This run uses the ASAP7 PDK with modified .lib files. The gates' delay, capacitance and power values were changed, so the results differ from those of the original ASAP7. The other PDK files (.lef, .gds, wire RC) are unchanged.

===== src/rtl/inst_queue.sv =====
// inst_queue: instruction fetch front-end.
// Holds the fetch PC, keeps at most one fetch outstanding toward the walker,
// buffers returned words in a small FIFO for the core, predicts the next PC
// and flushes on a core redirect.
// Optional feature macro: BRANCH_PREDICT_EN adds a direct-mapped BTB with
// 2-bit counters; without it the prediction is always pc+4.
module inst_queue #(
    parameter int              XLEN        = 32,
    parameter int              DEPTH       = 4,
    parameter logic [XLEN-1:0] RESET_PC    = '0,
    parameter int              BTB_ENTRIES = 16
) (
    input  logic            clk,
    input  logic            rst_n,
    input  logic            ireq_valid,
    input  logic [XLEN-1:0] ireq_addr,
    output logic            iresp_valid,
    input  logic            iresp_ready,
    output logic [XLEN-1:0] iresp_addr,
    output logic [31:0]     iresp_inst,
    output logic            iresp_error,
    output logic [XLEN-1:0] iresp_pred_next,
    output logic            memreq_valid,
    input  logic            memreq_ready,
    output logic [XLEN-1:0] memreq_addr,
    input  logic            memresp_valid,
    input  logic [31:0]     memresp_rdata,
    input  logic            memresp_error,
    input  logic            brinfo_valid,
    input  logic [XLEN-1:0] brinfo_pc,
    input  logic            brinfo_is_br_jmp,
    input  logic            brinfo_taken,
    input  logic [XLEN-1:0] brinfo_target
);

    localparam int PTR_W = $clog2(DEPTH);
    localparam int CNT_W = $clog2(DEPTH + 1);

    logic [XLEN-1:0]  pc;
    logic             inflight;
    logic [XLEN-1:0]  inflight_addr;
    logic [XLEN-1:0]  inflight_pred;
    logic             discard;
    logic             halted;

    logic [PTR_W-1:0] rd_ptr;
    logic [PTR_W-1:0] wr_ptr;
    logic [CNT_W-1:0] count;
    logic [CNT_W:0]   occupancy;

    logic [XLEN-1:0]  fifo_addr  [DEPTH];
    logic [31:0]      fifo_inst  [DEPTH];
    logic             fifo_error [DEPTH];
    logic [XLEN-1:0]  fifo_pred  [DEPTH];

    logic             fire;
    logic             resp;
    logic             push;
    logic             pop;
    logic [XLEN-1:0]  pred;

    // The outstanding fetch reserves a FIFO slot, so a response can never overflow.
    assign occupancy = {1'b0, count} + {{CNT_W{1'b0}}, inflight};

    // Request is held low while reset is asserted so every output reads 0.
    assign memreq_valid = rst_n & ~inflight & ~halted & ~ireq_valid
                        & (occupancy < (CNT_W + 1)'(DEPTH));
    assign memreq_addr  = pc;

    assign iresp_valid     = (count != '0) & ~ireq_valid;
    assign iresp_addr      = fifo_addr[rd_ptr];
    assign iresp_inst      = fifo_inst[rd_ptr];
    assign iresp_error     = fifo_error[rd_ptr];
    assign iresp_pred_next = fifo_pred[rd_ptr];

    assign fire = memreq_valid & memreq_ready;
    assign resp = memresp_valid & inflight;
    assign push = resp & ~discard & ~ireq_valid;
    assign pop  = iresp_valid & iresp_ready;

`ifdef BRANCH_PREDICT_EN
    localparam int IDX_W = $clog2(BTB_ENTRIES);
    localparam int TAG_W = XLEN - IDX_W - 2;

    logic             btb_valid  [BTB_ENTRIES];
    logic [TAG_W-1:0] btb_tag    [BTB_ENTRIES];
    logic [XLEN-1:0]  btb_target [BTB_ENTRIES];
    logic [1:0]       btb_ctr    [BTB_ENTRIES];

    logic [IDX_W-1:0] pc_idx;
    logic [TAG_W-1:0] pc_tag;
    logic [IDX_W-1:0] br_idx;
    logic [TAG_W-1:0] br_tag;
    logic             br_update;
    logic             br_hit;
    logic             unused_br_bits;

    assign pc_idx = pc[IDX_W+1:2];
    assign pc_tag = pc[XLEN-1:IDX_W+2];
    assign br_idx = brinfo_pc[IDX_W+1:2];
    assign br_tag = brinfo_pc[XLEN-1:IDX_W+2];

    // Taken prediction needs a tag hit and a counter in the upper half.
    assign pred = (btb_valid[pc_idx] && (btb_tag[pc_idx] == pc_tag) && btb_ctr[pc_idx][1])
                ? btb_target[pc_idx] : pc + XLEN'(4);

    assign br_update      = brinfo_valid & brinfo_is_br_jmp;
    assign br_hit         = btb_valid[br_idx] && (btb_tag[br_idx] == br_tag);
    assign unused_br_bits = ^brinfo_pc[1:0];

    // BTB valid bits: cleared on reset, set on allocation.
    always_ff @(posedge clk or negedge rst_n) begin
        if (!rst_n) begin
            for (int i = 0; i < BTB_ENTRIES; i++) btb_valid[i] <= 1'b0;
        end else if (br_update) begin
            btb_valid[br_idx] <= 1'b1;
        end
    end

    // BTB payload: tag, target and saturating direction counter.
    // NOTE: payload is not reset; the valid bits alone decide whether it is used.
    always_ff @(posedge clk) begin
        if (br_update) begin
            btb_tag[br_idx]    <= br_tag;
            btb_target[br_idx] <= brinfo_target;
            if (br_hit) begin
                if (brinfo_taken)
                    btb_ctr[br_idx] <= (btb_ctr[br_idx] == 2'd3) ? 2'd3 : btb_ctr[br_idx] + 2'd1;
                else
                    btb_ctr[br_idx] <= (btb_ctr[br_idx] == 2'd0) ? 2'd0 : btb_ctr[br_idx] - 2'd1;
            end else begin
                btb_ctr[br_idx] <= brinfo_taken ? 2'd2 : 2'd1;
            end
        end
    end
`else
    logic unused_brinfo;

    assign pred          = pc + XLEN'(4);
    assign unused_brinfo = ^{brinfo_valid, brinfo_pc, brinfo_is_br_jmp, brinfo_taken, brinfo_target};
`endif

    // Fetch state, outstanding-request tracking and the instruction FIFO.
    // NOTE: all sequential state uses non-blocking assignments so every flop
    // samples pre-edge values regardless of statement order.
    always_ff @(posedge clk or negedge rst_n) begin
        if (!rst_n) begin
            pc            <= RESET_PC;
            inflight      <= 1'b0;
            inflight_addr <= '0;
            inflight_pred <= '0;
            discard       <= 1'b0;
            halted        <= 1'b0;
            rd_ptr        <= '0;
            wr_ptr        <= '0;
            count         <= '0;
            // NOTE: the FIFO payload is reset because the head drives the
            // iresp_* outputs directly and they must read 0 out of reset.
            for (int i = 0; i < DEPTH; i++) begin
                fifo_addr[i]  <= '0;
                fifo_inst[i]  <= '0;
                fifo_error[i] <= 1'b0;
                fifo_pred[i]  <= '0;
            end
        end else if (ireq_valid) begin
            // Redirect: flush everything and restart at the target.
            rd_ptr <= '0;
            wr_ptr <= '0;
            count  <= '0;
            pc     <= ireq_addr;
            halted <= 1'b0;
            if (resp) begin
                inflight <= 1'b0;
                discard  <= 1'b0;
            end else if (inflight) begin
                discard <= 1'b1;
            end
        end else begin
            if (fire) begin
                inflight      <= 1'b1;
                inflight_addr <= pc;
                inflight_pred <= pred;
                pc            <= pred;
            end
            if (resp) begin
                inflight <= 1'b0;
                if (discard)
                    discard <= 1'b0;
                else if (memresp_error)
                    halted <= 1'b1;
            end
            if (push) begin
                fifo_addr[wr_ptr]  <= inflight_addr;
                fifo_inst[wr_ptr]  <= memresp_rdata;
                fifo_error[wr_ptr] <= memresp_error;
                fifo_pred[wr_ptr]  <= inflight_pred;
                wr_ptr             <= wr_ptr + 1'b1;
            end
            if (pop)
                rd_ptr <= rd_ptr + 1'b1;
            if (push && !pop)
                count <= count + 1'b1;
            else if (pop && !push)
                count <= count - 1'b1;
        end
    end

endmodule


===== config.mk =====
export PLATFORM = asap7
export DESIGN_NAME = inst_queue
export DESIGN_NICKNAME = d
export VERILOG_FILES = /design/src/rtl/inst_queue.sv
export SDC_FILE = /design/constraint.sdc
export NUM_CORES = 1
export LEC_CHECK = 0
export ABC_AREA = 1
export CAP_MARGIN = 20
export CORE_MARGIN = 1
export CORE_UTILIZATION = 60
export CORNER = WC
export DETAILED_ROUTE_END_ITERATION = 16
export DONT_BUFFER_PORTS = 1
export PLACE_DENSITY = 0.78
export SLEW_MARGIN = 20
export SYNTH_ARGS = -nofsm -noshare
export SYNTH_HDL_FRONTEND = slang
export SYNTH_SLANG_ARGS = --single-unit
export WC_NLDM_LIB_FILES = /design/modified/asap7sc7p5t_AO_RVT_SS_nldm_211120.lib /design/modified/asap7sc7p5t_INVBUF_RVT_SS_nldm_220122.lib /design/modified/asap7sc7p5t_OA_RVT_SS_nldm_211120.lib /design/modified/asap7sc7p5t_SIMPLE_RVT_SS_nldm_211120.lib /design/modified/asap7sc7p5t_SEQ_RVT_SS_nldm_220123.lib

===== constraint.sdc =====
# times in ps, capacitances in fF
create_clock -name clk -period 830 [get_ports clk]
set_input_delay 83 -clock clk [delete_from_list [all_inputs] [get_ports clk]]
set_output_delay 83 -clock clk [all_outputs]
set_load 5 [all_outputs]

===== asap7_excerpts/config.mk =====
# Some lines of asap7/config.mk
# A value set with ?= is a default, which the design's own settings replace.
export DONT_USE_CELLS          = *x1p*_ASAP7* *xp*_ASAP7*
export DONT_USE_CELLS          += SDF* ICG*
export IO_PLACER_H             ?= M4
export IO_PLACER_V             ?= M5
export MIN_ROUTING_LAYER       ?= M2
export MIN_CLK_ROUTING_LAYER   ?= M4
export MAX_ROUTING_LAYER       ?= M7

===== asap7_excerpts/tech.lef =====
# Some lines of asap7/lef/asap7_tech_1x_201209.lef
LAYER M2
  TYPE ROUTING ;
  DIRECTION HORIZONTAL ;
  WIDTH 0.018 ;
  PITCH 0.045 0.036 ;
END M2
LAYER M3
  TYPE ROUTING ;
  DIRECTION VERTICAL ;
  PITCH 0.036 ;
  WIDTH 0.018 ;
END M3
LAYER M4
  TYPE ROUTING ;
  DIRECTION HORIZONTAL ;
  PITCH 0.048 ;
  WIDTH 0.024 ;
END M4
LAYER M5
  TYPE ROUTING ;
  DIRECTION VERTICAL ;
  PITCH 0.048 ;
  WIDTH 0.024 ;
END M5
LAYER M6
  TYPE ROUTING ;
  DIRECTION HORIZONTAL ;
  PITCH 0.064 ;
  WIDTH 0.032 ;
END M6
LAYER M7
  TYPE ROUTING ;
  DIRECTION VERTICAL ;
  PITCH 0.064 ;
  WIDTH 0.032 ;
  TYPE ROUTING ;
  DIRECTION VERTICAL ;
END M7
# Some lines of asap7/lef/asap7sc7p5t_28_R_1x_220121a.lef
SITE asap7sc7p5t
  CLASS CORE ;
  SIZE 0.054 BY 0.270 ;
END asap7sc7p5t

===== asap7_excerpts/setRC.tcl =====
# Some lines of asap7/setRC.tcl
# kohm/um and fF/um, for estimates until the routed wires are extracted.
set_layer_rc -layer M2 -resistance 4.62311E-02 -capacitance 1.84542E-01
set_layer_rc -layer M3 -resistance 3.63251E-02 -capacitance 1.53955E-01
set_layer_rc -layer M4 -resistance 2.03083E-02 -capacitance 1.89434E-01
set_layer_rc -layer M5 -resistance 1.93005E-02 -capacitance 1.71593E-01
set_layer_rc -layer M6 -resistance 1.18619E-02 -capacitance 1.76146E-01
set_layer_rc -layer M7 -resistance 1.25311E-02 -capacitance 1.47030E-01
set_wire_rc -signal -resistance 3.23151E-02 -capacitance 1.73323E-01
set_wire_rc -clock -resistance 5.13971E-02 -capacitance 1.44549E-01

===== asap7_excerpts/modified/cells.lib =====
/* modified .lib: these are not the original PDK's values */
/* An excerpt, not the whole library; the values are the modified ones that the flow read. Cells:
   for some kinds of gate, the type with the most instances after synthesis (run 1). It also covers
   part of the worst setup path after synthesis (run 1). Some of that path's arcs have their delay
   table, with only the index points near the path's slews and loads. Of an arc's conditions, only
   those that set its delay on the path are kept. The other tables are samples, cut to their first
   index points. All files have the units and conditions of the first. Everything else is left out.
   */
/* /design/modified/asap7sc7p5t_AO_RVT_SS_nldm_211120.lib (modified) */
library (asap7sc7p5t_AO_RVT_SS_nldm_211120) {
  delay_model : table_lookup;
  capacitive_load_unit (1,ff);
  leakage_power_unit : "1pW";
  time_unit : "1ps";
  voltage_unit : "1V";
  nom_voltage : 0.63;
  lu_table_template (delay_template_7x7_x1) {
    variable_1 : input_net_transition;
    variable_2 : total_output_net_capacitance;
  }
  power_lut_template (power_template_7x7_x1) {
    variable_1 : input_transition_time;
    variable_2 : total_output_net_capacitance;
  }
  cell (AO21x1_ASAP7_75t_R) {
    area : 0.08748;
    leakage_power () {
      value : 941.386;
    }
    pin (Y) {
      direction : output;
      function : "(A1 * A2) + (B)";
      timing () {
        related_pin : "B";
        timing_sense : positive_unate;
        timing_type : combinational;
        when : "(!A1 * A2)";
        cell_fall (delay_template_7x7_x1) {
          index_1 ("5, 10, 20, 40");
          index_2 ("0.72, 1.44, 2.88");
          values ( \
            "20.341, 23.3535, 28.5105", \
            "21.1617, 24.1658, 29.3227", \
            "22.6855, 25.697, 30.8539", \
            "25.7448, 28.7579, 33.9313" \
          );
        }
      }
      internal_power () {
        related_pin : "B";
        when : "(!A1 * !A2)";
        rise_power (power_template_7x7_x1) {
          index_1 ("5, 10, 20");
          index_2 ("0.72, 1.44, 2.88");
          values ( \
            "0.0792647, 0.081865, 0.0838522", \
            "0.0769687, 0.0796695, 0.0818445", \
            "0.0727472, 0.0751369, 0.0778428" \
          );
        }
      }
    }
    pin (A1) {
      direction : input;
      capacitance : 0.648278;
    }
    pin (A2) {
      direction : input;
      capacitance : 0.665598;
    }
    pin (B) {
      direction : input;
      capacitance : 0.666718;
    }
  }
}
/* /design/modified/asap7sc7p5t_INVBUF_RVT_SS_nldm_220122.lib (modified) */
library (asap7sc7p5t_INVBUF_RVT_SS_nldm_211120) {
  lu_table_template (delay_template_7x7_x1) {
    variable_1 : input_net_transition;
    variable_2 : total_output_net_capacitance;
  }
  cell (BUFx2_ASAP7_75t_R) {
    area : 0.0729;
    leakage_power () {
      value : 1301.27;
    }
    pin (Y) {
      direction : output;
      function : "A";
      timing () {
        related_pin : "A";
        timing_sense : positive_unate;
        timing_type : combinational;
        cell_rise (delay_template_7x7_x1) {
          index_1 ("10, 20, 40, 80, 160, 320");
          index_2 ("2.88, 5.76, 11.52");
          values ( \
            "21.1892, 27.5952, 40.1668", \
            "23.5642, 30.0427, 42.5651", \
            "28.1373, 34.6218, 47.088", \
            "35.0655, 41.635, 54.1891", \
            "44.6936, 51.3131, 63.9428", \
            "57.8676, 64.8833, 77.3461" \
          );
        }
        cell_fall (delay_template_7x7_x1) {
          index_1 ("10, 20, 40");
          index_2 ("5.76, 11.52");
          values ( \
            "28.0631, 37.7623", \
            "30.4898, 40.2062", \
            "35.1846, 44.8002" \
          );
        }
      }
    }
    pin (A) {
      direction : input;
      capacitance : 0.633125;
    }
  }
  cell (INVx1_ASAP7_75t_R) {
    area : 0.04374;
    leakage_power () {
      value : 403.08;
    }
    pin (Y) {
      direction : output;
      function : "!A";
      timing () {
        related_pin : "A";
        timing_sense : negative_unate;
        timing_type : combinational;
        cell_fall (delay_template_7x7_x1) {
          index_1 ("20, 40");
          index_2 ("1.44, 2.88, 5.76");
          values ( \
            "11.2211, 15.7682, 24.8425", \
            "15.2968, 20.7507, 29.8171" \
          );
        }
      }
    }
    pin (A) {
      direction : input;
      capacitance : 0.729245;
    }
  }
}
/* /design/modified/asap7sc7p5t_OA_RVT_SS_nldm_211120.lib (modified) */
library (asap7sc7p5t_OA_RVT_SS_nldm_211120) {
  lu_table_template (delay_template_7x7_x1) {
    variable_1 : input_net_transition;
    variable_2 : total_output_net_capacitance;
  }
  cell (OA21x2_ASAP7_75t_R) {
    area : 0.10206;
    leakage_power () {
      value : 1697.06;
    }
    pin (Y) {
      direction : output;
      function : "(A1 * B) + (A2 * B)";
      timing () {
        related_pin : "A1";
        timing_sense : positive_unate;
        timing_type : combinational;
        cell_rise (delay_template_7x7_x1) {
          index_1 ("5, 10, 20");
          index_2 ("1.44, 2.88, 5.76");
          values ( \
            "18.4204, 21.9597, 28.1372", \
            "19.3543, 22.8985, 29.0781", \
            "21.4602, 24.9876, 31.1718" \
          );
        }
      }
    }
    pin (A1) {
      direction : input;
      capacitance : 0.477095;
    }
    pin (A2) {
      direction : input;
      capacitance : 0.504919;
    }
    pin (B) {
      direction : input;
      capacitance : 0.494395;
    }
  }
}
/* /design/modified/asap7sc7p5t_SIMPLE_RVT_SS_nldm_211120.lib (modified) */
library (asap7sc7p5t_SIMPLE_RVT_SS_nldm_211120) {
  lu_table_template (delay_template_7x7_x1) {
    variable_1 : input_net_transition;
    variable_2 : total_output_net_capacitance;
  }
  power_lut_template (power_template_7x7_x1) {
    variable_1 : input_transition_time;
    variable_2 : total_output_net_capacitance;
  }
  cell (AND3x1_ASAP7_75t_R) {
    area : 0.08748;
    leakage_power () {
      value : 859.446;
    }
    pin (Y) {
      direction : output;
      function : "(A * B * C)";
      timing () {
        related_pin : "A";
        timing_sense : positive_unate;
        timing_type : combinational;
        cell_rise (delay_template_7x7_x1) {
          index_1 ("5, 10, 20");
          index_2 ("0.72, 1.44, 2.88");
          values ( \
            "27.5085, 32.5128, 41.1943", \
            "28.5469, 33.5216, 42.228", \
            "30.9271, 35.9164, 44.6167" \
          );
        }
      }
    }
    pin (A) {
      direction : input;
      capacitance : 0.751675;
    }
    pin (B) {
      direction : input;
      capacitance : 0.700252;
    }
    pin (C) {
      direction : input;
      capacitance : 0.69917;
    }
  }
  cell (NAND2x1_ASAP7_75t_R) {
    area : 0.08748;
    leakage_power () {
      value : 866.915;
    }
    pin (Y) {
      direction : output;
      function : "(!A) + (!B)";
      timing () {
        related_pin : "A";
        timing_sense : negative_unate;
        timing_type : combinational;
        cell_rise (delay_template_7x7_x1) {
          index_1 ("5, 10, 20");
          index_2 ("2.88, 5.76, 11.52");
          values ( \
            "27.7922, 45.4022, 80.4621", \
            "29.4434, 47.0226, 82.0693", \
            "32.8053, 50.478, 85.5089" \
          );
        }
      }
    }
    pin (A) {
      direction : input;
      capacitance : 0.934148;
    }
    pin (B) {
      direction : input;
      capacitance : 0.933688;
    }
  }
  cell (NOR2x1_ASAP7_75t_R) {
    area : 0.08748;
    leakage_power () {
      value : 987.347;
    }
    pin (Y) {
      direction : output;
      function : "(!A * !B)";
      timing () {
        related_pin : "A";
        timing_sense : negative_unate;
        timing_type : combinational;
        cell_rise (delay_template_7x7_x1) {
          index_1 ("5, 10, 20");
          index_2 ("0.72, 1.44, 2.88");
          values ( \
            "8.08793, 10.785, 16.1202", \
            "9.03454, 11.7516, 17.1088", \
            "10.6733, 13.4106, 18.8004" \
          );
        }
      }
      internal_power () {
        related_pin : "B";
        rise_power (power_template_7x7_x1) {
          index_1 ("5, 10");
          index_2 ("0.72, 1.44, 2.88");
          values ( \
            "0.175482, 0.178036, 0.179438", \
            "0.170777, 0.17384, 0.176403" \
          );
        }
      }
    }
    pin (A) {
      direction : input;
      capacitance : 1.07183;
    }
    pin (B) {
      direction : input;
      capacitance : 1.08945;
    }
  }
  cell (OR3x1_ASAP7_75t_R) {
    area : 0.08748;
    leakage_power () {
      value : 684.992;
    }
    pin (Y) {
      direction : output;
      function : "(A) + (B) + (C)";
      timing () {
        related_pin : "A";
        timing_sense : positive_unate;
        timing_type : combinational;
        cell_rise (delay_template_7x7_x1) {
          index_1 ("5, 10");
          index_2 ("0.72, 1.44, 2.88");
          values ( \
            "13.8606, 17.3719, 24.1005", \
            "15.1171, 18.6458, 25.406" \
          );
        }
      }
    }
    pin (A) {
      direction : input;
      capacitance : 0.532704;
    }
    pin (B) {
      direction : input;
      capacitance : 0.495576;
    }
    pin (C) {
      direction : input;
      capacitance : 0.496081;
    }
  }
  cell (TIEHIx1_ASAP7_75t_R) {
    area : 0.04374;
    leakage_power () {
      value : 0.925386;
    }
    pin (H) {
      direction : output;
      function : "1";
    }
  }
  cell (XOR2x2_ASAP7_75t_R) {
    area : 0.16038;
    leakage_power () {
      value : 1514.1;
    }
    pin (Y) {
      direction : output;
      function : "(A * !B) + (!A * B)";
      timing () {
        related_pin : "A";
        timing_sense : positive_unate;
        timing_type : combinational;
        when : "!B";
        cell_rise (delay_template_7x7_x1) {
          index_1 ("5, 10, 20");
          index_2 ("1.44, 2.88, 5.76");
          values ( \
            "27.2131, 32.2431, 40.9096", \
            "28.4131, 33.4323, 42.0927", \
            "30.4802, 35.4992, 44.1456" \
          );
        }
      }
    }
    pin (A) {
      direction : input;
      capacitance : 0.813365;
    }
    pin (B) {
      direction : input;
      capacitance : 0.86511;
    }
  }
}
/* /design/modified/asap7sc7p5t_SEQ_RVT_SS_nldm_220123.lib (modified) */
library (asap7sc7p5t_SEQ_RVT_SS_nldm_220123) {
  lu_table_template (delay_template_7x7) {
    variable_1 : input_net_transition;
    variable_2 : total_output_net_capacitance;
  }
  power_lut_template (passive_power_template_7x1) {
    variable_1 : input_transition_time;
  }
  cell (DFFASRHQNx1_ASAP7_75t_R) {
    area : 0.37908;
    leakage_power () {
      value : 2082.28;
    }
    pin (QN) {
      direction : output;
      function : "IQN";
      timing () {
        related_pin : "CLK";
        timing_sense : non_unate;
        timing_type : rising_edge;
        cell_rise (delay_template_7x7) {
          index_1 ("5, 10");
          index_2 ("0.72, 1.44, 2.88");
          values ( \
            "40.722, 45.1126, 52.3932", \
            "41.7167, 46.1152, 53.3937" \
          );
        }
      }
    }
    pin (CLK) {
      direction : input;
      capacitance : 0.420963;
      internal_power () {
        when : "(!D * !RESETN * !SETN * !QN)";
        rise_power (passive_power_template_7x1) {
          index_1 ("5, 10, 20");
          values ( \
            "0.203777, 0.202268, 0.199878" \
          );
        }
      }
    }
    pin (D) {
      direction : input;
      capacitance : 0.511977;
    }
    pin (RESETN) {
      direction : input;
      capacitance : 0.682904;
    }
    pin (SETN) {
      direction : input;
      capacitance : 0.995618;
    }
    ff (IQN,IQNN) {
      clear : "!SETN";
      clocked_on : "CLK";
      next_state : "!D";
      preset : "!RESETN";
    }
  }
}

Results with the modified .lib:
-- Word-level counts from Yosys, hierarchy flattened
Index checks and enable logic that the tools add are counted.
- bits in registers: 494
- bits of input ports: 138
- output and inout bits: 131
- logic and storage cells: 112
- add/sub/neg operators: 6
- order comparisons: 4
- eq/ne operators: 2
- multiplexer cells: 40
- bitwise gates (word level): 16
- reduce and logical (&&, ||, !) cells: 19
- operators with widths (kind ; count):
    $bwmux W128 ; 3
    $mux W32 ; 9
    $bmux W32 S2 ; 3
    $demux W32 S2 ; 1
    $add A32 B3 Y32 const B ; 1
    $mux W1 ; 14
    $reduce_bool A2 Y1 ; 7
    $and A1 B1 Y1 ; 10
    $mux W3 ; 3
    $mux W2 ; 4
    $reduce_and A2 Y1 ; 4
    $ge A3 B3 Y1 const B ; 2
    $not A2 Y3 ; 2
    $reduce_bool A3 Y1 ; 2
    $add A2 B1 Y2 const B ; 2
    $add A3 B1 Y4 ; 1
    $bwmux W4 ; 1
    $lt A4 B3 Y1 const B ; 1
    $not A1 Y1 ; 4
    $add A3 B1 Y3 const B ; 1
    $logic_and A1 B1 Y1 ; 3
    $lt A3 B1 Y1 const B ; 1
    $reduce_and A3 Y1 ; 1
    $sub A3 B1 Y3 const B ; 1
    5 further kinds ; 6

-- Depth between registers and ports, before layout
Gate-level depths: netlist (run 1).
- word-level depth: 9
- gate-level depth with buffers: 12
- gate-level depth less buffers: 10

-- Worst setup path before layout (run 1)
OpenSTA, ideal clock, no wires.
- path kind: flip-flop to output port
- from: register rd_ptr[1]
- to: output port iresp_pred_next[0]
- data arrival time: 284.9 ps
- required time: 747.0 ps
- slack: 462.1 ps
- stages on the path, launching flop included: 9
- buffers on the path: 4
- cells stage by stage: DFFASRHQNx1 BUFx2 INVx1 BUFx2 BUFx2 AO21x1 AO21x1 NAND2x1 BUFx2
- cells in the longest elaborated chain, start to end: 4
- ends and longest elaborated chain (element ; line ; source):
    start: declaration ; 46 ; logic [PTR_W-1:0] rd_ptr;
    start signal: assignment ; 200 ; rd_ptr <= rd_ptr + 1'b1;
    $not A2 Y3 (implied by the code) ; 74 ; assign iresp_pred_next = fifo_pred[rd_ptr];
    $bmux W32 S2 ; 74 ;
    $mux W32 (implied by the code) (2 in a row) ; 74 ;
    end: declaration ; 22 ; output logic [XLEN-1:0] iresp_pred_next,
No other way between the ends. The select of a mux whose other input is x is not followed.

-- Final worst setup path (run 1)
- from: register rd_ptr[0]
- to: output port iresp_addr[25]
- cells in the longest elaborated chain, start to end: 4
- ends and longest elaborated chain (element ; line ; source):
    $not A2 Y3 (implied by the code) ; 71 ; assign iresp_addr = fifo_addr[rd_ptr];
    $bmux W32 S2 ; 71 ;
    $mux W32 (implied by the code) (2 in a row) ; 71 ;
    end: declaration ; 19 ; output logic [XLEN-1:0] iresp_addr,
No other way between the ends. The select of a mux whose other input is x is not followed.

-- Use of the excerpt's cells after synthesis (run 1)
- instances and area (cell type ; count ; area of all instances (um^2)):
    AO21x1 ; 728 ; 63.685
    DFFASRHQNx1 ; 484 ; 183.475
    NOR2x1 ; 369 ; 32.280
    NAND2x1 ; 203 ; 17.758
    INVx1 ; 176 ; 7.698
    BUFx2 ; 124 ; 9.040
    OA21x2 ; 103 ; 10.512
    XOR2x2 ; 13 ; 2.085
    AND3x1 ; 6 ; 0.525
    OR3x1 ; 4 ; 0.350
    TIEHIx1 ; 1 ; 0.044
    types not in the excerpt (20) ; 183 ; 23.226
    total ; 2394 ; 350.678

-- Slew, load and delay along the worst setup path after synthesis (run 1)
OpenSTA, ideal clock, no wires.
- path kind: flip-flop to output port
- launch clock arrival: 0.0 ps
- arcs (cell type ; pins ; edge in and out ; input slew (ps) ; fanout ; load (fF) ; arc delay (ps)):
    DFFASRHQNx1 ; CLK to QN ; rise to rise ; 0.0 ; 1 ; 0.63 ; 39.2
    BUFx2 ; A to Y ; rise to rise ; 15.4 ; 7 ; 4.53 ; 26.2
    INVx1 ; A to Y ; rise to fall ; 25.3 ; 6 ; 3.80 ; 20.0
    BUFx2 ; A to Y ; fall to fall ; 27.1 ; 10 ; 6.53 ; 33.5
    BUFx2 ; A to Y ; fall to fall ; 26.3 ; 10 ; 6.67 ; 33.5
    AO21x1 ; B to Y ; fall to fall ; 26.8 ; 1 ; 0.67 ; 23.5
    AO21x1 ; B to Y ; fall to fall ; 9.7 ; 1 ; 0.90 ; 21.9
    NAND2x1 ; A to Y ; fall to rise ; 11.1 ; 2 ; 5.63 ; 46.6
    BUFx2 ; A to Y ; rise to rise ; 85.9 ; 1 ; 5.00 ; 40.6
- data arrival time: 284.9 ps
- required time: 747.0 ps
- slack: 462.1 ps

Results with the modified .lib:
==> results.sh, run 1 <==
export IMPL_ys_warn_count=1
export IMPL_worstPathMaxFanout=85
export IMPL_worstPathArrival_ps=468
export IMPL_maxCapViolCount=0
export IMPL_wl_m4_um=961
export IMPL_synth_seq_area_share_pct=52.3
export IMPL_grt_use_total_pct=12.5
export IMPL_yosysMostFrequentCell="AO21x1"
export IMPL_drive_gt1_share_pct=9.59
export IMPL_dr_pass1_iters=4
export IMPL_violations="slew limit"
export IMPL_drv_slew=19
export IMPL_ant_nets=0
export IMPL_io_pins=269
export IMPL_drt_wl_total_um=7140
export IMPL_clk_latency_ps=94
export IMPL_ys_top_cells_by_area="DFFASRHQNx1, AO21x1, NOR2x1"
export IMPL_tns_ps=0
export IMPL_avgViaCountPerCell=7.54
export IMPL_fp_dieW_um=26.2
export IMPL_dieHeight_um=26.2
export IMPL_netlist_area_sq_um=351
export IMPL_min_period_ps=551
export IMPL_m2_length_um=2370
export IMPL_hold_violations=0
export IMPL_syn_to_final_growth_pct=8.78
export IMPL_cts_setup_buffers=0
export IMPL_startpoint_type="register"
export IMPL_coreArea_sq_um=580
export IMPL_ir_drop_uv=2040
export IMPL_cts_max_level=1
export IMPL_hold_path_class="in2reg"
export IMPL_crit_type="reg2out"
export IMPL_start_util_pct=60.5
export IMPL_synthesis_instances=2394
export IMPL_rows=89
export IMPL_async_reset_ff_share_pct=100
export IMPL_fmax_mhz=1810
export IMPL_place_congestion=0.586
export IMPL_crit_required_ps=747
export IMPL_cts_root_buf="BUFx8"
export IMPL_finClkSkew_ps=13.1
export IMPL_synth_top_area_share_pct=52.3
export IMPL_finalSetupViolCount=0
export IMPL_worstSetupEndpointType="output port"
export IMPL_routed_wl_m3_um=3640
export IMPL_drt_iter0_drc=578
export IMPL_leakage_nw=2130
export IMPL_total_power_mw=1.87
export IMPL_drc=0
export IMPL_cts_sinks=484
export IMPL_diodes=0
export IMPL_ys_types=31
export IMPL_cts_buffers=23
export IMPL_grt_pass1_wl_um=11200
export IMPL_status="finished, violations left"
export IMPL_yosysTopAreaCell="DFFASRHQNx1"
export IMPL_rsz0062_at_grt="false"
export IMPL_hpwl_um=4340
export IMPL_synth_main_ff_cell="DFFASRHQNx1"
export IMPL_clockBufferDepth=3
export IMPL_fillers=2916
export IMPL_wl_per_cell_um=2.38
export IMPL_vias=22700
export IMPL_die_area_sq_um=685
export IMPL_utilization_pct=65.8
export IMPL_path_clk_slew_ps=20
export IMPL_ys_top_cells_by_count="AO21x1, DFFASRHQNx1, NOR2x1"
export IMPL_grt_max_degree=192
export IMPL_synth_seq_cells=484
export IMPL_port_buffer_count=0
export IMPL_fin_crit_sh_pct=66.4
export IMPL_powerDensity_nw_per_um2=4910
export IMPL_grt_overflow=0
export IMPL_cts_tree="done"
export IMPL_tightest_slew_ps=325
export IMPL_relSlewSlack_pct=-1.41
export IMPL_syn_avg_cell_area_sq_um=0.146
export IMPL_grt_pass1_vias=20900
export IMPL_fin_nets=2948
-- layout make-up --
| type | count | area (sq um) | share of cell area, % |
|---|---|---|---|
| Tie cell | 484 | 21.2 | 5.55 |
| Clock inverter | 7 | 0.860 | 0.226 |
| Tap cell | 178 | 5.19 | 1.36 |
| Inverter | 180 | 8.00 | 2.10 |
| Multi-Input combinational cell | 1555 | 144 | 37.7 |
| Timing Repair Buffer | 82 | 10.5 | 2.74 |
| Clock buffer | 34 | 8.60 | 2.26 |
| Sequential cell | 484 | 183 | 48.1 |
-- sequential cells by signal (all words and copies together), names as in the netlist --
register / cells
wr_ptr: 2
fifo_error: 4
count: 3
rd_ptr: 2
inflight_addr: 32
fifo_addr: 120
memreq_addr: 32
discard: 1
fifo_pred: 128
inflight: 1
inflight_pred: 30
fifo_inst: 128
halted: 1
-- logic make-up after synthesis --
kind of cell | after synthesis | synth area share [%]
AO/OA/AOI/OAI | 931 | 24.7
XOR/XNOR | 14 | 0.640
buffers and inverters | 354 | 6.69
flip-flops | 484 | 52.3
other | 1 | 0.0125
AND/OR/NAND/NOR | 610 | 15.6
-- placed cells by master, fill, tap and decap left out, types with 2 or more instances in the layout --
cell,count
BUFx24,8
AO21x2,10
INVx3,6
NOR2x2,3
OR3x1,4
NOR2x1,369
BUFx16f,23
AO21x1,728
TIEHIx1,484
BUFx8,4
INVx4,2
BUFx5,8
BUFx3,5
OAI22x1,33
AOI21x1,10
AND2x2,5
OAI21x1,44
AND3x4,3
OR4x1,3
DFFASRHQNx1,484
NAND2x1,203
NOR3x1,9
BUFx2,59
INVx2,3
INVx1,174
OA21x2,103
BUFx12f,2
BUFx10,5
OR2x2,3
XOR2x2,13
AND3x1,6
-- critical path, cell delays in order, from the launching register on --
cell and delay (ps):
DFFASRHQNx1 62, BUFx10 33, BUFx24 34, BUFx24 40, AO21x1 41, AO21x1 23, NAND2x1 50
-- metrics by stage --
stage                     setup WS, ps  std cells  hold WS [ps]  instance area, sq um
after floorplan                    462       2877          41.6                   372
after global placement             296       2899          46.3                   364
after detailed placement           292       2899          46.1                   364
after CTS                          293       2988         0.436                   377
after global routing               271       3004         0.421                   381
final                              279       3004          2.22                   381
-- path summary, 6_finish.rpt --
check | to | slack [ps] | startpoint | cells after the start
max | iresp_addr[25] | 279 | rd_ptr[0]$_DFFE_PN0P_ | 6
max in group asynchronous | inflight_addr[30]$_DFFE_PN0P_ | 595 | rst_n | 3
min reg2reg | inflight_pred[14]$_DFFE_PN0P_ | 45 | inflight_pred[14]$_DFFE_PN0P_ | 1
min in group asynchronous | fifo_pred[3]$_DFFE_PN0P_ | 4 | rst_n | 1
max reg2reg | fifo_inst[54]$_DFFE_PN0P_ | 366 | inflight$_DFFE_PN0P_ | 8
min | memreq_addr[19]$_DFFE_PN0P_ | 2 | ireq_addr[19] | 4
-- where the power goes --
group | switching [mW] | leakage [nW] | internal [mW]
Clock | 0.184 | 133 | 0.116
Combinational | 0.492 | 1290 | 0.287
Sequential | 0.112 | 709 | 0.680
Total | 0.788 | 2130 | 1.08
-- metal layers --
metal	track usage [%]	part of all wire (%)
M7	0	0
M6	0	0
M5	2.11	2.5
M4	3.24	13
M3	26.5	51
M2	29.4	33
-- what timing repair did --
action / 4_1_cts / 5_1_grt
hold buffers: 48 / 7
hold endpoints to repair: 268 / 8
setup endpoints to repair: 0 / 0
Note: power is estimated with default switching activity, not from simulation.
==> run 2: changes to the inputs <==
Clock period 830 ps to 550 ps, I/O delays scaled along.
Results with the modified .lib:
==> run 2 against run 1 <==
Against the previous run: the run now ends clean; sequential power is 51% higher; combinational power is 52% higher; first-iteration DRC count is 4.7% lower; worst hold slack better by 1.8 ps.
==> results.sh, run 2 (synthesized netlist as in run 1, its figures left out) <==
export IMPL_grt_overflow=0
export IMPL_start_util_pct=60.5
export IMPL_hpwl_um=4410
export IMPL_most_common_layout_cells="AO21x1, DFFASRHQNx1, TIEHIx1, NOR2x1, NAND2x1"
export IMPL_cts_sinks=484
export IMPL_drt_iter0_drc=551
export IMPL_hold_path_class="in2reg"
export IMPL_crit_type="reg2out"
export IMPL_drc=0
export IMPL_final_common_cell="AO21x1"
export IMPL_startpoint_type="register"
export IMPL_coreArea_sq_um=580
export IMPL_fin_crit_sh_pct=86.1
export IMPL_clk_latency_ps=93
export IMPL_grt_max_degree=187
export IMPL_io_pins=269
export IMPL_dr_pass1_iters=4
export IMPL_drive_gt1_share_pct=13.4
export IMPL_fmax_mhz=2110
export IMPL_top_layer_used="M5"
export IMPL_reg2reg_from="inflight$_DFFE_PN0P_"
export IMPL_syn_to_final_growth_pct=10.9
export IMPL_worstPathArrival_ps=419
export IMPL_status="complete, no violations"
export IMPL_tightest_slew_ps=236
export IMPL_drt_wl_total_um=7320
export IMPL_cts_tree="done"
export IMPL_wl_m4_um=994
export IMPL_maxCapViolCount=0
export IMPL_fp_dieW_um=26.2
export IMPL_ant_nets=0
export IMPL_cts_max_level=1
export IMPL_grt_use_total_pct=12.8
export IMPL_worstPathMaxFanout=62
export IMPL_diodes=0
export IMPL_r2r_setup_slack_ps=127
export IMPL_grt_pass1_wl_um=11500
export IMPL_crit_required_ps=495
export IMPL_worstSetupEndpointType="output port"
export IMPL_vias=23400
export IMPL_rr_worst_depth=10
export IMPL_m2_length_um=2420
export IMPL_routed_wl_m3_um=3760
export IMPL_finalNonFillerCells=3127
export IMPL_multi_input_area_sq_um=144
export IMPL_die_area_sq_um=685
export IMPL_dp_cells=2910
export IMPL_fillers=2818
export IMPL_leakage_nw=2220
export IMPL_port_buffer_count=0
export IMPL_cts_buffers=23
export IMPL_worstReg2RegEnd="fifo_inst[38]$_DFFE_PN0P_"
export IMPL_clockBufferDepth=3
export IMPL_cts_root_buf="BUFx8"
export IMPL_finClkSkew_ps=12.1
export IMPL_wl_per_cell_um=2.34
export IMPL_dieHeight_um=26.2
export IMPL_min_from="iresp_ready"
export IMPL_drv_slew=0
export IMPL_avgViaCountPerCell=7.48
export IMPL_powerDensity_nw_per_um2=7240
export IMPL_relSlewSlack_pct=26.1
export IMPL_path_clk_slew_ps=17
export IMPL_tns_ps=0
export IMPL_hold_depth=4
export IMPL_hold_path_end="count[0]$_DFFE_PN0P_"
export IMPL_ir_drop_uv=3780
export IMPL_whs_ps=4.02
export IMPL_rows=89
export IMPL_finalSetupViolCount=0
export IMPL_fin_nets=3073
export IMPL_ff_latch_area_sq_um=183
export IMPL_place_congestion=0.590
export IMPL_rsz0062_at_grt="false"
export IMPL_grt_pass1_vias=21600
export IMPL_hold_violations=0
export IMPL_min_period_ps=474
export IMPL_reg_top3="fifo_inst: 128 flops, fifo_pred: 128 flops, fifo_addr: 120 flops"
[run 2: changes by cell type in the layout (fill, tap and decap cells not counted)]
| cell | before | now |
|---|---|---|
| INVx4 | 2 | 0 |
| BUFx16f | 23 | 21 |
| BUFx4f | 1 | 3 |
| BUFx3 | 5 | 10 |
| INVx6 | 1 | 0 |
| BUFx2 | 59 | 182 |
| BUFx24 | 8 | 5 |
| BUFx12f | 2 | 1 |
| BUFx5 | 8 | 5 |
| BUFx10 | 5 | 6 |
| CKINVDCx6p67 | 1 | 0 |
| BUFx6f | 1 | 6 |
[run 2: worst max path at each step]
stage / start / end / slack (ps) / cells past startpoint
floorplan: rd_ptr[1]$_DFFE_PN0P_ / iresp_pred_next[1] / 210 / 8
global placement: rst_n / inflight_pred[25]$_DFFE_PN0P_ / 108 / 7
detailed placement: rst_n / inflight_pred[23]$_DFFE_PN0P_ / 114 / 7
CTS: rd_ptr[0]$_DFFE_PN0P_ / iresp_addr[28] / 80 / 5
global route: rd_ptr[0]$_DFFE_PN0P_ / iresp_addr[28] / 63 / 5
finish: rd_ptr[0]$_DFFE_PN0P_ / iresp_addr[28] / 76 / 5
[run 2: cell type report]
cell class	instances	share of cell area, %
clock inverter	3	0.0562
sequential	484	47.2
clock buffer	36	2.16
tie	484	5.44
inverter	180	2.06
tap	178	1.33
timing repair buffer	207	4.80
multi-input combinational	1555	37.0
[run 2: per-layer routing]
metal	GRT usage (%)	vias up
M5	1.62	0
M3	27.4	1741
M4	3.20	153
M7	0	-
M1	-	8435
M2	30.4	13000
M6	0	0
[run 2: worst max-delay path: stages, from the launching register on]
cell	delay (ps)
DFFASRHQNx1	61
INVx3	85
BUFx3	75
AO21x1	26
AO21x1	16
NAND2x1	33
[run 2: repair_timing]
action / 4_1_cts / 5_1_grt
setup buffers: 0 / 0
endpoints found under the hold margin: 303 / 3
hold buffers: 172 / 2
[run 2: power breakdown]
| group | leakage [nW] | switching (mW) | internal, mW |
|---|---|---|---|
| sequential | 709 | 0.169 | 1.03 |
| combinational | 1390 | 0.751 | 0.435 |
| clock | 123 | 0.265 | 0.166 |
| total | 2220 | 1.18 | 1.63 |
[run 2: per-stage QoR]
stage | util, % | worst slack, ps | area [sq um] | power (mW)
floorplan | - | 210 | 372 | 2.23
global placement | 63.1 | 108 | 366 | 2.35
detailed placement | 63.1 | 114 | 366 | 2.37
CTS | 66.7 | 80.1 | 387 | 2.82
global route | 67.0 | 62.8 | 389 | 2.91
finish | 67.0 | 76.5 | 389 | 2.81
